$ cat src/rtl/exc_sequencer_if.sv
// Request/strobe bundle between decode, CP0 and the exception sequencer.
// The sequencer takes the slave view; the driving environment takes the master view.
interface exc_sequencer_if #(
  parameter int N_IRQ = 6
) ();
  logic             sync_exc_valid;
  logic [4:0]       sync_exc_code;
  logic             eret_req;
  logic [N_IRQ-1:0] irq;
  logic [N_IRQ-1:0] irq_mask;
  logic [N_IRQ-1:0] irq_clr;
  logic             ie;
  logic             cp0_ans;
  logic             cp0_exception;
  logic             cp0_eret;
  logic [4:0]       cp0_cause;
  logic             stall;
  logic             flush;
  logic [N_IRQ-1:0] irq_pending;

  modport master (
    output sync_exc_valid, sync_exc_code, eret_req, irq, irq_mask, irq_clr, ie, cp0_ans,
    input  cp0_exception, cp0_eret, cp0_cause, stall, flush, irq_pending
  );

  modport slave (
    input  sync_exc_valid, sync_exc_code, eret_req, irq, irq_mask, irq_clr, ie, cp0_ans,
    output cp0_exception, cp0_eret, cp0_cause, stall, flush, irq_pending
  );
endinterface

$ cat src/rtl/exc_sequencer.sv
// Arbitrates sync exceptions, eret and latched interrupts into single CP0 requests,
// holding the pipeline while a request is in flight and flushing after entry/return.
module exc_sequencer #(
  parameter int N_IRQ        = 6,
  parameter int FLUSH_CYCLES = 2
) (
  input  logic            clk,
  input  logic            reset,
  exc_sequencer_if.slave  bus
);

  localparam logic [3:0] LP_FLUSH = 4'(FLUSH_CYCLES);

  typedef enum logic [2:0] {
    ST_IDLE,
    ST_REQ,
    ST_WAIT,
    ST_RET,
    ST_FLUSH
  } state_t;

  state_t           r_state;
  logic [3:0]       r_cnt;
  logic [4:0]       r_cause;
  logic [N_IRQ-1:0] r_irq_q;
  logic [N_IRQ-1:0] r_pending;
  logic             r_exc;
  logic             r_eret;
  logic             r_stall;
  logic             r_flush;

  logic [N_IRQ-1:0] w_rise;
  logic [N_IRQ-1:0] w_pending_next;
  logic             w_irq_take;

  // Set wins over the software clear when both hit the same bit in one cycle.
  genvar gi;
  generate
    for (gi = 0; gi < N_IRQ; gi++) begin : g_pend
      assign w_rise[gi]         = bus.irq[gi] & ~r_irq_q[gi];
      assign w_pending_next[gi] = w_rise[gi] | (r_pending[gi] & ~bus.irq_clr[gi]);
    end
  endgenerate

  assign w_irq_take = bus.ie & (|(r_pending & bus.irq_mask));

  always_ff @(posedge clk or negedge reset) begin
    if (!reset) begin
      r_irq_q   <= '0;
      r_pending <= '0;
    end else begin
      r_irq_q   <= bus.irq;
      r_pending <= w_pending_next;
    end
  end

  // Outputs are registered alongside the state so they never depend on inputs combinationally.
  always_ff @(posedge clk or negedge reset) begin
    if (!reset) begin
      r_state <= ST_IDLE;
      r_cnt   <= 4'd0;
      r_cause <= 5'd0;
      r_exc   <= 1'b0;
      r_eret  <= 1'b0;
      r_stall <= 1'b0;
      r_flush <= 1'b0;
    end else begin
      r_exc  <= 1'b0;
      r_eret <= 1'b0;
      case (r_state)
        ST_IDLE: begin
          if (bus.sync_exc_valid) begin
            r_cause <= bus.sync_exc_code;
            r_exc   <= 1'b1;
            r_stall <= 1'b1;
            r_state <= ST_REQ;
          end else if (bus.eret_req) begin
            r_eret  <= 1'b1;
            r_stall <= 1'b1;
            r_state <= ST_RET;
          end else if (w_irq_take) begin
            r_cause <= 5'd0;
            r_exc   <= 1'b1;
            r_stall <= 1'b1;
            r_state <= ST_REQ;
          end
        end
        ST_REQ: begin
          r_state <= ST_WAIT;
        end
        ST_WAIT: begin
          if (bus.cp0_ans) begin
            r_cnt   <= LP_FLUSH;
            r_flush <= 1'b1;
            r_state <= ST_FLUSH;
          end else begin
            // CP0 refused the entry: release the pipeline without a flush.
            r_stall <= 1'b0;
            r_state <= ST_IDLE;
          end
        end
        ST_RET: begin
          r_cnt   <= LP_FLUSH;
          r_flush <= 1'b1;
          r_state <= ST_FLUSH;
        end
        ST_FLUSH: begin
          r_cnt <= r_cnt - 4'd1;
          if (r_cnt == 4'd1) begin
            r_flush <= 1'b0;
            r_stall <= 1'b0;
            r_state <= ST_IDLE;
          end
        end
        default: begin
          r_flush <= 1'b0;
          r_stall <= 1'b0;
          r_state <= ST_IDLE;
        end
      endcase
    end
  end

  assign bus.cp0_exception = r_exc;
  assign bus.cp0_eret      = r_eret;
  assign bus.cp0_cause     = r_cause;
  assign bus.stall         = r_stall;
  assign bus.flush         = r_flush;
  assign bus.irq_pending   = r_pending;

endmodule

$ cat src/flat_wrapper.sv
// flat-port wrapper written by rule: the top's interface ports become plain ports
module exc_sequencer_flat 
#(
  parameter int N_IRQ        = 6,
  parameter int FLUSH_CYCLES = 2
)
  (clk, reset, bus_sync_exc_valid, bus_sync_exc_code, bus_eret_req, bus_irq, bus_irq_mask, bus_irq_clr, bus_ie, bus_cp0_ans, bus_cp0_exception, bus_cp0_eret, bus_cp0_cause, bus_stall, bus_flush, bus_irq_pending);
  exc_sequencer_if #(.N_IRQ(N_IRQ)) bus_i ();
  input  logic clk;
  input  logic reset;
  input wire logic [$bits(bus_i.sync_exc_valid)-1:0] bus_sync_exc_valid;
  input wire logic [$bits(bus_i.sync_exc_code)-1:0] bus_sync_exc_code;
  input wire logic [$bits(bus_i.eret_req)-1:0] bus_eret_req;
  input wire logic [$bits(bus_i.irq)-1:0] bus_irq;
  input wire logic [$bits(bus_i.irq_mask)-1:0] bus_irq_mask;
  input wire logic [$bits(bus_i.irq_clr)-1:0] bus_irq_clr;
  input wire logic [$bits(bus_i.ie)-1:0] bus_ie;
  input wire logic [$bits(bus_i.cp0_ans)-1:0] bus_cp0_ans;
  output wire logic [$bits(bus_i.cp0_exception)-1:0] bus_cp0_exception;
  output wire logic [$bits(bus_i.cp0_eret)-1:0] bus_cp0_eret;
  output wire logic [$bits(bus_i.cp0_cause)-1:0] bus_cp0_cause;
  output wire logic [$bits(bus_i.stall)-1:0] bus_stall;
  output wire logic [$bits(bus_i.flush)-1:0] bus_flush;
  output wire logic [$bits(bus_i.irq_pending)-1:0] bus_irq_pending;
  assign bus_i.sync_exc_valid = bus_sync_exc_valid;
  assign bus_i.sync_exc_code = bus_sync_exc_code;
  assign bus_i.eret_req = bus_eret_req;
  assign bus_i.irq = bus_irq;
  assign bus_i.irq_mask = bus_irq_mask;
  assign bus_i.irq_clr = bus_irq_clr;
  assign bus_i.ie = bus_ie;
  assign bus_i.cp0_ans = bus_cp0_ans;
  assign bus_cp0_exception = bus_i.cp0_exception;
  assign bus_cp0_eret = bus_i.cp0_eret;
  assign bus_cp0_cause = bus_i.cp0_cause;
  assign bus_stall = bus_i.stall;
  assign bus_flush = bus_i.flush;
  assign bus_irq_pending = bus_i.irq_pending;
  exc_sequencer #(.N_IRQ(N_IRQ), .FLUSH_CYCLES(FLUSH_CYCLES)) u_core (.clk(clk), .reset(reset), .bus(bus_i));
endmodule
$ cat config.mk
export PLATFORM = asap7
export DESIGN_NAME = exc_sequencer_flat
export DESIGN_NICKNAME = d
export VERILOG_FILES = /design/src/rtl/exc_sequencer_if.sv /design/src/rtl/exc_sequencer.sv /design/src/flat_wrapper.sv
export SDC_FILE = /design/constraint.sdc
export NUM_CORES = 1
export LEC_CHECK = 0
export BUFFER_PORTS_ARGS = -buffer_cell BUFx4_ASAP7_75t_R
export CORE_ASPECT_RATIO = 1.5
export CORE_MARGIN = 1
export CORE_UTILIZATION = 51
export CORNER = TC
export CTS_CLUSTER_DIAMETER = 30
export DETAILED_ROUTE_END_ITERATION = 6
export MAX_ROUTING_LAYER = M5
export PLACE_DENSITY_LB_ADDON = 0.1
export SYNTH_ARGS = -nofsm -noshare
export SYNTH_HDL_FRONTEND = slang
export SYNTH_SLANG_ARGS = --single-unit
$ cat constraint.sdc
# times in ps, capacitances in fF
create_clock -name clk -period 290 [get_ports clk]
set_input_delay 29 -clock clk [delete_from_list [all_inputs] [get_ports clk]]
set_output_delay 29 -clock clk [all_outputs]
set_load 5 [all_outputs]
# Word-level counts from Yosys, hierarchy flattened
# Cells that the tools add are included.
dict set report word_totals {
  ff_bits 28
  latch_bits 0
  ram_bits 0
  rom_bits 0
  in_bits 29
  output_inout_bits 15
  word_cells 91
  memories 0
}
dict set report op_classes {
  n_addsub 1
  mul 0
  n_div 0
  n_lt_le_gt_ge 0
  n_eq_ne 10
  shift 0
  n_mux 26
  n_bitwise 34
  n_reduce_logical 11
}
# cell count
set op_table {}
lappend op_table {{two-way mux 3 bit} 5}
lappend op_table {{two-way mux 5 bit} 3}
lappend op_table {{case mux 3 bit (5 select lines)} 1}
lappend op_table {{inverter 1 bit} 14}
lappend op_table {{bitwise AND 1 bit} 13}
lappend op_table {{two-way mux 1 bit} 13}
lappend op_table {{case mux 4 bit (3 select lines)} 1}
lappend op_table {{case mux 1 bit (4 select lines)} 2}
lappend op_table {{bitwise AND 6 bit} 1}
lappend op_table {{equality test 3 x 2 -> 1 bit, second input constant} 2}
lappend op_table {{!= test 2 bit, second input constant} 3}
lappend op_table {{OR 1 bit} 6}
lappend op_table {{AND reduction 3 bit} 2}
lappend op_table {{OR reduction 6 bit} 1}
lappend op_table {{equality test 4 x 1 -> 1 bit, second input constant} 1}
lappend op_table {{two-way mux 4 bit} 1}
lappend op_table {{!= test 4 x 3 -> 1 bit, second input constant} 1}
lappend op_table {{AND reduction 2 bit} 2}
lappend op_table {{AND reduction 4 bit} 1}
lappend op_table {{OR reduction 2 bit} 2}
lappend op_table {{subtractor 4 x 1 -> 4 bit, second input constant} 1}
lappend op_table {{equality test 3 x 1 -> 1 bit, second input constant} 1}
lappend op_table {{equality test 3 bit, second input constant} 1}
lappend op_table {{zero test 3 bit} 1}
lappend op_table {{3 further kinds} 3}

# Depth between registers and ports, before layout
# Gate-level depths: netlist of the first run.
dict set report depth {
  ltp_word 7
  depth_mapped 6
  depth_no_buf 5
}

# Worst setup path after synthesis of the first run
# OpenSTA, ideal clock, no wires.
dict set report synth_timing {
  kind {register to register}
  startpoint {reg u_core.r_state[2]}
  endpoint {reg u_core.r_cause[0], in the netlist u_core.bus.cp0_cause[0]}
  setup_ps 18.9
  arrival_time_ps 199.3
  required_time_ps 271.1
  path_slack_ps 71.8
  path_stages_with_launch 7
  n_path_buf 1
  period_less_slack_ps 218.2
  cell_sequence {DFFASRHQNx1 -> BUFx3 -> AND3x1 -> OA21x2 -> AND2x4 -> AND3x1 -> AO21x2}
}
dict set report synth_between {
  elab_chain_len 2
}
# element line
set synth_rtl {}
lappend synth_rtl {{from (decl)} exc_sequencer.sv:22} ;# state_t r_state;
lappend synth_rtl {{from (signal assigned)} exc_sequencer.sv:60} ;# r_state <= ST_IDLE;
lappend synth_rtl {{from (signal assigned)} exc_sequencer.sv:76} ;# r_state <= ST_REQ;
lappend synth_rtl {{from (signal assigned)} exc_sequencer.sv:80} ;# r_state <= ST_RET;
lappend synth_rtl {{zero test 3 bit} exc_sequencer.sv:70} ;# case (r_state)
lappend synth_rtl {{AND reduction 3 bit (no source line)} --}
lappend synth_rtl {{to (signal assigned)} exc_sequencer.sv:73} ;# r_cause <= bus.sync_exc_code;
lappend synth_rtl {{to (decl)} exc_sequencer.sv:24} ;# logic [4:0] r_cause;
# Every way passes these cells.
# A chain may end at the register's enable or synchronous reset.

# Final worst setup path of the first run
dict set report layout_timing {
  startpoint {reg u_core.r_state[2]}
  endpoint {reg u_core.r_cause[3], in the netlist u_core.bus.cp0_cause[3]}
}
# Same word-level chain as after synthesis.

==> flow_summary.ini, run 1 <==
[die]
initial_core_util_pct = 53.3
core_sq_um = 33.7
die_height_microns = 9.27
io_pins = 44
die_width_microns = 6.85
rows = 26
die_area_sq_um = 63.5

[timing]
rsz0062_at_grt = no
worst_pin_slew_ps = 117
fin_crit_ps = 242
finalCritPeriodShare_pct = 83.6
finalSetupTns_ps = 0
timing.hold.ws_ps = 1.89
slew_viol_final = 0
clock_skew_ps = 4.39
setup_viol = 0
finalWorstSetupSlack_ps = 47.6
hold_viol = 0
clock.fmax_mhz = 4120
slew_headroom_pct = 63.5

[pwr]
leakage_nw = 17.3
peakVddDrop_uv = 6360
powerDensity_nw_per_um2 = 15000

[finish]
antenna_cells = 0
drive_above_1_share_pct = 42.0
finalNetCount = 236
fin_area_sq_um = 26.5
area_growth_pct = 47.4

[grt]
grt_usage_pct = 9.18
grt_pass1_wl_microns = 592
overflow = 0
grt_pass1_vias = 1356
grt_max_degree = 29

[drt]
routed_wl_microns = 348
routedWlPerCell_microns = 1.35
detail_route.first_pass.iterations = 3
first_iter_violations = 24
drc = 0
vias = 1336
antenna_left = 0
vias_per_cell = 5.20

[worst_setup_path]
critPathKind = reg2reg
rrSetupSlack_ps = 48
crit_path_end_kind = register
required_ps = 326
startpoint_type = register
critPathArrivalTime_ps = 279
critPathMaxFanout = 9

[clock_tree]
numCtsBuffers = 3
clockBufferDepth = 2
insertion_delay_ps = 50
post_cts_resized = 0
cts_sinks = 28
cts_tree = built
cts.clk_slew.worst_paths_ps = 44
cts_root_buf = BUFx2
cts-htree-levels = 1

[logic_synthesis]
ys_warn_count = 1
syn-cell-area_sq_um = 18.0
synth-seq-cells = 28
synth_cells = 115
ys_types = 25
syn_avg_cell_area_sq_um = 0.156
synth_seq_area_share_pct = 59.0

[min_path]
hold_path_class = in2reg

[placement]
pre_cts_slack_ps = 55.8
placed_cell_area_sq_um = 24.9
io_buffers = 43
place.gp.congestion = 0.597
place_hpwl_microns = 274

[run_status]
status = complete, no violations

[job]
max-cap-violations = 0
per-layer routing:
metal  share of wire, %  vias up  wire [microns]  track usage (%)
M7                    0        -               0                -
M6                    0        0               0                -
M5                  3.4        0              12             2.51
M4                  9.5       22              33             3.06
M3                   54       78             187             15.1
M2                   33      710             115             13.7
M1                    -      526               -                -
placed cells by master (no fill, tap or decap):
cell,instances
AO21x1,6
OR2x2,2
AND2x4,1
AO222x2,1
NOR2x1,2
OA31x2,1
OA211x2,2
INVx3,2
AND4x1,1
AO21x2,5
XNOR2x2,1
DFFASRHQNx1,28
OR5x1,1
OAI21x1,3
NAND2x1,4
OA21x2,4
INVx1,26
BUFx4,43
AO221x1,1
AO22x1,7
OR3x1,3
INVx2,2
TIEHIx1,28
AND3x1,9
BUFx2,22
Yosys cell counts:
cell type | number | area share, %
INVx3 | 2 | 0.81
BUFx3 | 1 | 0.49
AO221x1 | 1 | 0.81
OA211x2 | 2 | 1.3
OAI21x1 | 3 | 1.9
OA21x2 | 4 | 2.3
OA31x2 | 1 | 1.2
AO22x1 | 7 | 5.1
BUFx2 | 1 | 0.41
INVx1 | 26 | 6.3
AND4x1 | 1 | 0.57
OR2x2 | 2 | 0.97
AO21x2 | 5 | 2.8
AO222x2 | 1 | 0.97
DFFASRHQNx1 | 28 | 59
AO21x1 | 6 | 2.9
AND3x1 | 9 | 4.4
TIEHIx1 | 1 | 0.24
INVx2 | 2 | 0.65
NOR2x1 | 2 | 0.97
NAND2x1 | 4 | 1.9
OR3x1 | 3 | 1.5
XNOR2x2 | 1 | 0.89
OR5x1 | 1 | 0.65
AND2x4 | 1 | 0.81
report_power, final:
part	leakage, nW	switching (mW)	internal, mW
combinational	12.4	0.0994	0.0975
sequential	4.71	0.0210	0.138
clock	0.205	0.0317	0.0109
total	17.3	0.152	0.247
path summary, 6_finish.rpt:
| path | start | end | depth (start not counted) |
|---|---|---|---|
| setup / recovery | u_core.r_state[2] | u_core.bus.cp0_cause[3] | 5 |
| min in group asynchronous | reset | u_core.r_cnt[3] | 3 |
| max in group asynchronous | reset | u_core.bus.irq_pending[4] | 3 |
| hold reg to reg | u_core.r_irq_q[3] | u_core.bus.irq_pending[3] | 1 |
| setup reg to reg | u_core.r_state[2] | u_core.bus.cp0_cause[3] | 5 |
| hold / removal | bus_irq_clr[0] | u_core.bus.irq_pending[0] | 3 |
state kept, by name (all words and copies together) (netlist names):
register                  cells
u_core.bus.cp0_exception      1
u_core.r_state                3
u_core.r_irq_q                6
u_core.bus.cp0_cause          5
u_core.bus.cp0_eret           1
u_core.bus.stall              1
u_core.bus.irq_pending        6
u_core.bus.flush              1
u_core.r_cnt                  4
worst max-delay path: stages, from the launching register on:
cell         delay [ps]
DFFASRHQNx1          91
AND3x1               43
OA21x2               30
AND2x4               22
AND3x1               25
AO21x2               17
layout make-up:
cell class | count | area [sq um]
multi-input combinational | 54 | 5.76
inverter | 30 | 1.40
sequential | 28 | 10.6
fill | 158 | 7.23
timing repair buffer | 62 | 5.77
tie | 28 | 1.22
clock buffer | 3 | 0.219
tap | 52 | 1.52
cell families (layout without fill, tap and decap cells):
group,count (synthesis),in the layout,synth area share (%)
compound gates,30,30,19.4
xor+xnor,1,1,0.892
buf+inv,32,95,8.68
flops,28,28,59.0
other cells,1,28,0.243
simple gates,23,23,11.8
what timing repair did:
action | CTS | global route
hold buffers | 15 | 4
endpoints found under the setup margin | 0 | 0
endpoints found under the hold margin | 41 | 4
setup buffers | 0 | 0
through the flow:
stage,std cells,power [mW],utilization [%]
final,257,0.399,78.6
after global routing,257,0.413,78.6
after CTS,253,0.399,77.7
after detailed placement,235,0.356,73.8
after global placement,235,0.353,73.8
after floorplan,142,0.305,-
(Power assumes the default switching activity.)
==> run 2: changes to the inputs <==
==> constraint.sdc (replaced) <==
# times in ps, capacitances in fF
create_clock -name clk -period 252 [get_ports clk]
set_input_delay 25.2 -clock clk [delete_from_list [all_inputs] [get_ports clk]]
set_output_delay 25.2 -clock clk [all_outputs]
set_load 5 [all_outputs]
==> flow_summary.ini, run 2 (synthesis results as in run 1) <==
[grt]
overflow = 0
grt_pass1_wl_microns = 601
grt_max_degree = 29
grt_usage_pct = 9.51
grt_pass1_vias = 1414

[placement]
io_buffers = 43
dp_cells = 236
place_hpwl_microns = 283
place.gp.congestion = 0.593

[drt]
antenna_left = 0
first_iter_violations = 49
routedWlPerCell_microns = 1.45
drc = 0
detail_route.first_pass.iterations = 3
vias = 1372
vias_per_cell = 5.28
routed_wl_microns = 377

[pwr]
leakage_nw = 17.6
seq_power_share_pct = 39.1
pwr-share-clk_pct = 10.5
p_sw_mw = 0.178
combPwrFrac_pct = 50.4
internal-power_mw = 0.286
switching_share_pct = 38.3
powerDensity_nw_per_um2 = 17400
peakVddDrop_uv = 6830
p_total_mw = 0.464

[timing]
timing.hold.ws_ps = 5.08
rsz0062_at_grt = no
finalCritPeriodShare_pct = 90.6
finalSetupTns_ps = 0
fin_crit_ps = 228
worst_pin_slew_ps = 127
slew_viol_final = 0
setup_viol = 0
slew_headroom_pct = 60.4
clock.fmax_mhz = 4380
clock_skew_ps = 4.93
hold_viol = 0

[worst_setup_path]
ff2ff_path_depth = 5
startpoint_type = register
cp_slowest_stage_delay_ps = 78
critPathKind = reg2reg
worst_path_dominant_cell_family = simple AND/OR/NAND/NOR gates
critPathMaxFanout = 5
path_buf_inv = 0
cp_common_cell = AND3x1
path_depth = 5
cp_slowest_cell = DFFASRHQNx1
required_ps = 288
cp_cell_sequence = AND3x1, OA21x2, AND2x4, AND3x1, AO21x2
critPathArrivalTime_ps = 264
crit_path_end_kind = register

[clock_tree]
cts_sinks = 28
cts-htree-levels = 1
cts_root_buf = BUFx2
post_cts_resized = 0
insertion_delay_ps = 51
numCtsBuffers = 3
clockBufferDepth = 2
cts.clk_slew.worst_paths_ps = 44
cts_setup_buffers = 0
cts_tree = built

[min_path]
hold_path_class = in2reg
hold_depth = 3

[die]
die_width_microns = 6.85
die_height_microns = 9.27
core_sq_um = 33.7
rows = 26
die_area_sq_um = 63.5
initial_core_util_pct = 53.3
io_pins = 44

[finish]
antenna_cells = 0
area_growth_pct = 48.7
layout.cells.most_common = BUFx4
final_cell_mix = BUFx4 (43), DFFASRHQNx1 (28), TIEHIx1 (28)
finalNetCount = 239
multi_input_area_sq_um = 5.76
nFillCells = 158
fin_util_pct = 79.3
ff_latch_area_sq_um = 10.6
drive_above_1_share_pct = 42.8
stdcell_count = 260

[job]
max-cap-violations = 0

[run_status]
status = complete, no violations
run 2: path summary, 6_finish.rpt:
path | startpoint | end | slack, ps
min | bus_sync_exc_valid | u_core.bus.cp0_eret | 5
max in group asynchronous | reset | u_core.bus.cp0_cause[1] | 197
min reg2reg | u_core.r_cnt[0] | u_core.r_cnt[0] | 59
max reg2reg | u_core.r_state[1] | u_core.bus.cp0_cause[1] | 24
min in group asynchronous | reset | u_core.r_cnt[3] | 19
max | u_core.r_state[1] | u_core.bus.cp0_cause[1] | 24
run 2: final cells by class:
class	instances	area share, %
tie cells	28	4.58
multi-input cells	54	21.5
repair buffers	65	22.5
flip-flops and latches	28	39.7
inverters	30	5.23
well taps	52	5.67
clock buffers	3	0.818
run 2: worst register-to-register path, stage delays in order, from the launching register on:
cell and delay, ps:
DFFASRHQNx1 78, AND3x1 42, OA21x2 30, AND2x4 22, AND3x1 25, AO21x2 17
run 2: timing repair:
item | 4_1_cts | 5_1_grt
hold buffers | 21 | 0
endpoints found under the setup margin | 0 | 0
endpoints found under the hold margin | 42 | 0
run 2: power by group through the flow:
stage / clock network, mW / logic [mW] / registers (mW)
global placement: 0 / 0.224 / 0.185
floorplan: 0 / 0.170 / 0.181
finish: 0.0489 / 0.234 / 0.181
CTS: 0.0500 / 0.234 / 0.182
detailed placement: 0 / 0.228 / 0.186
global route: 0.0525 / 0.243 / 0.183
run 2: routing by layer:
layer | share of wire, % | global-route usage [%] | up-vias | routed length, microns
M1 | - | - | 532 | -
M7 | 0 | - | - | 0
M5 | 5.6 | 3.55 | 0 | 21
M3 | 52 | 15.0 | 94 | 195
M4 | 8.8 | 2.30 | 22 | 33
M2 | 34 | 15.0 | 724 | 127
M6 | 0 | - | 0 | 0
run 2: per-stage QoR:
| stage | setup WS (ps) | cell area (sq um) |
|---|---|---|
| after global placement | 34.6 | 25.0 |
| after detailed placement | 27.7 | 25.0 |
| after CTS | 25.3 | 26.7 |
| final | 23.8 | 26.7 |
| after floorplan | 33.8 | 19.2 |
| after global routing | 17.3 | 26.7 |
==> run 3: changes to the inputs <==
--- a/config.mk
+++ b/config.mk
@@ -12,7 +12,6 @@
 export CORNER = TC
 export CTS_CLUSTER_DIAMETER = 30
 export DETAILED_ROUTE_END_ITERATION = 6
-export MAX_ROUTING_LAYER = M5
 export PLACE_DENSITY_LB_ADDON = 0.1
 export SYNTH_ARGS = -nofsm -noshare
 export SYNTH_HDL_FRONTEND = slang
==> flow_summary.ini, run 3 (synthesis results as in run 1) <==
[die]
initial_core_util_pct = 53.3
die_width_microns = 6.85
rows = 26
io_pins = 44
die_area_sq_um = 63.5
die_height_microns = 9.27
core_sq_um = 33.7

[worst_setup_path]
cp_common_cell = AND3x1
crit_path_end_kind = register
cp_slowest_cell = DFFASRHQNx1
required_ps = 288
critPathKind = reg2reg
worst_path_dominant_cell_family = simple AND/OR/NAND/NOR gates
path_buf_inv = 0
cp_slowest_stage_delay_ps = 78
cp_cell_sequence = AND3x1, OA21x2, AND2x4, AND3x1, AO21x2
rrSetupSlack_ps = 21
startpoint_type = register
critPathArrivalTime_ps = 267
critPathMaxFanout = 5

[timing]
worst_pin_slew_ps = 125
rsz0062_at_grt = no
slew_viol_final = 0
timing.hold.ws_ps = 4.00
finalWorstSetupSlack_ps = 20.9
clock_skew_ps = 5.13
setup_viol = 0
finalSetupTns_ps = 0
finalCritPeriodShare_pct = 91.7
clock.fmax_mhz = 4330
hold_viol = 0
slew_headroom_pct = 60.9
fin_crit_ps = 231

[finish]
final_cell_mix = BUFx4 (43), DFFASRHQNx1 (28), TIEHIx1 (28)
finalNetCount = 239
drive_above_1_share_pct = 42.8
ff_latch_area_sq_um = 10.6
layout.cells.most_common = BUFx4
nFillCells = 142
multi_input_area_sq_um = 5.76
antenna_cells = 0
area_growth_pct = 48.7

[grt]
grt_max_degree = 29
grt_pass1_wl_microns = 627
grt_pass1_vias = 1422
overflow = 0
grt_usage_pct = 7.54

[pwr]
powerDensity_nw_per_um2 = 17400
peakVddDrop_uv = 6830
leakage_nw = 17.6

[drt]
drt-m2-wl_microns = 118
wl_m4_microns = 37
drc = 0
detail_route.first_pass.iterations = 2
wl_m3_microns = 196
vias = 1379
first_iter_violations = 23
routed_wl_microns = 374
routedWlPerCell_microns = 1.44
antenna_left = 0
vias_per_cell = 5.30

[clock_tree]
cts_setup_buffers = 0
numCtsBuffers = 3
insertion_delay_ps = 51
clockBufferDepth = 2
holdBufCountCts = 21
cts.clk_slew.worst_paths_ps = 44
cts-htree-levels = 1
cts_sinks = 28
cts_root_buf = BUFx2
cts_tree = built
post_cts_resized = 0

[job]
max-cap-violations = 0

[placement]
pre_cts_slack_ps = 25.6
place.gp.congestion = 0.541
io_buffers = 43
place_hpwl_microns = 284

[min_path]
hold_path_class = in2reg

[run_status]
status = complete, no violations
[run 3: cell counts in the layout (fill, tap and decap cells not counted)]
Identical to the previous run, type by type.
[run 3: per-stage QoR]
step,cell area [sq um],cells,power (mW),utilization (%)
after floorplan,19.2,142,0.351,-
after global placement,25.0,236,0.409,74.1
after detailed placement,25.0,236,0.414,74.1
after CTS,26.7,260,0.465,79.3
after global routing,26.7,260,0.481,79.3
final,26.7,260,0.465,79.3
[run 3: final timing paths]
path                                            to               start  cells past startpoint
max reg2reg                u_core.bus.cp0_cause[1]   u_core.r_state[1]                      5
max                        u_core.bus.cp0_cause[1]   u_core.r_state[1]                      5
min reg2reg                        u_core.r_cnt[0]     u_core.r_cnt[0]                      1
min                            u_core.bus.cp0_eret  bus_sync_exc_valid                      3
min in group asynchronous          u_core.r_cnt[3]               reset                      3
max in group asynchronous  u_core.bus.cp0_cause[4]               reset                      3
[run 3: final cells by class]
class	count	share of cell area, %
well taps	52	5.67
multi-input cells	54	21.5
tie cells	28	4.58
inverters	30	5.23
repair buffers	65	22.5
flip-flops and latches	28	39.7
clock buffers	3	0.818
[run 3: worst register-to-register path, stage by stage, from the launching register on]
cell	delay, ps
DFFASRHQNx1	78
AND3x1	44
OA21x2	31
AND2x4	22
AND3x1	25
AO21x2	17
[run 3: per-layer routing]
layer  track usage, %  vias up  part of all wire, %
M7                  0        -                    0
M6                  0        0                    0
M5               3.42        0                  5.9
M4               3.38       24                  9.9
M3               15.9       93                   52
M2               14.1      730                   32
M1                  -      532                    -
[run 3: power by group]
| part | internal (mW) | switching, mW | total, mW |
|---|---|---|---|
| logic | 0.115 | 0.120 | 0.234 |
| clock network | 0.0125 | 0.0367 | 0.0493 |
| registers | 0.159 | 0.0224 | 0.182 |
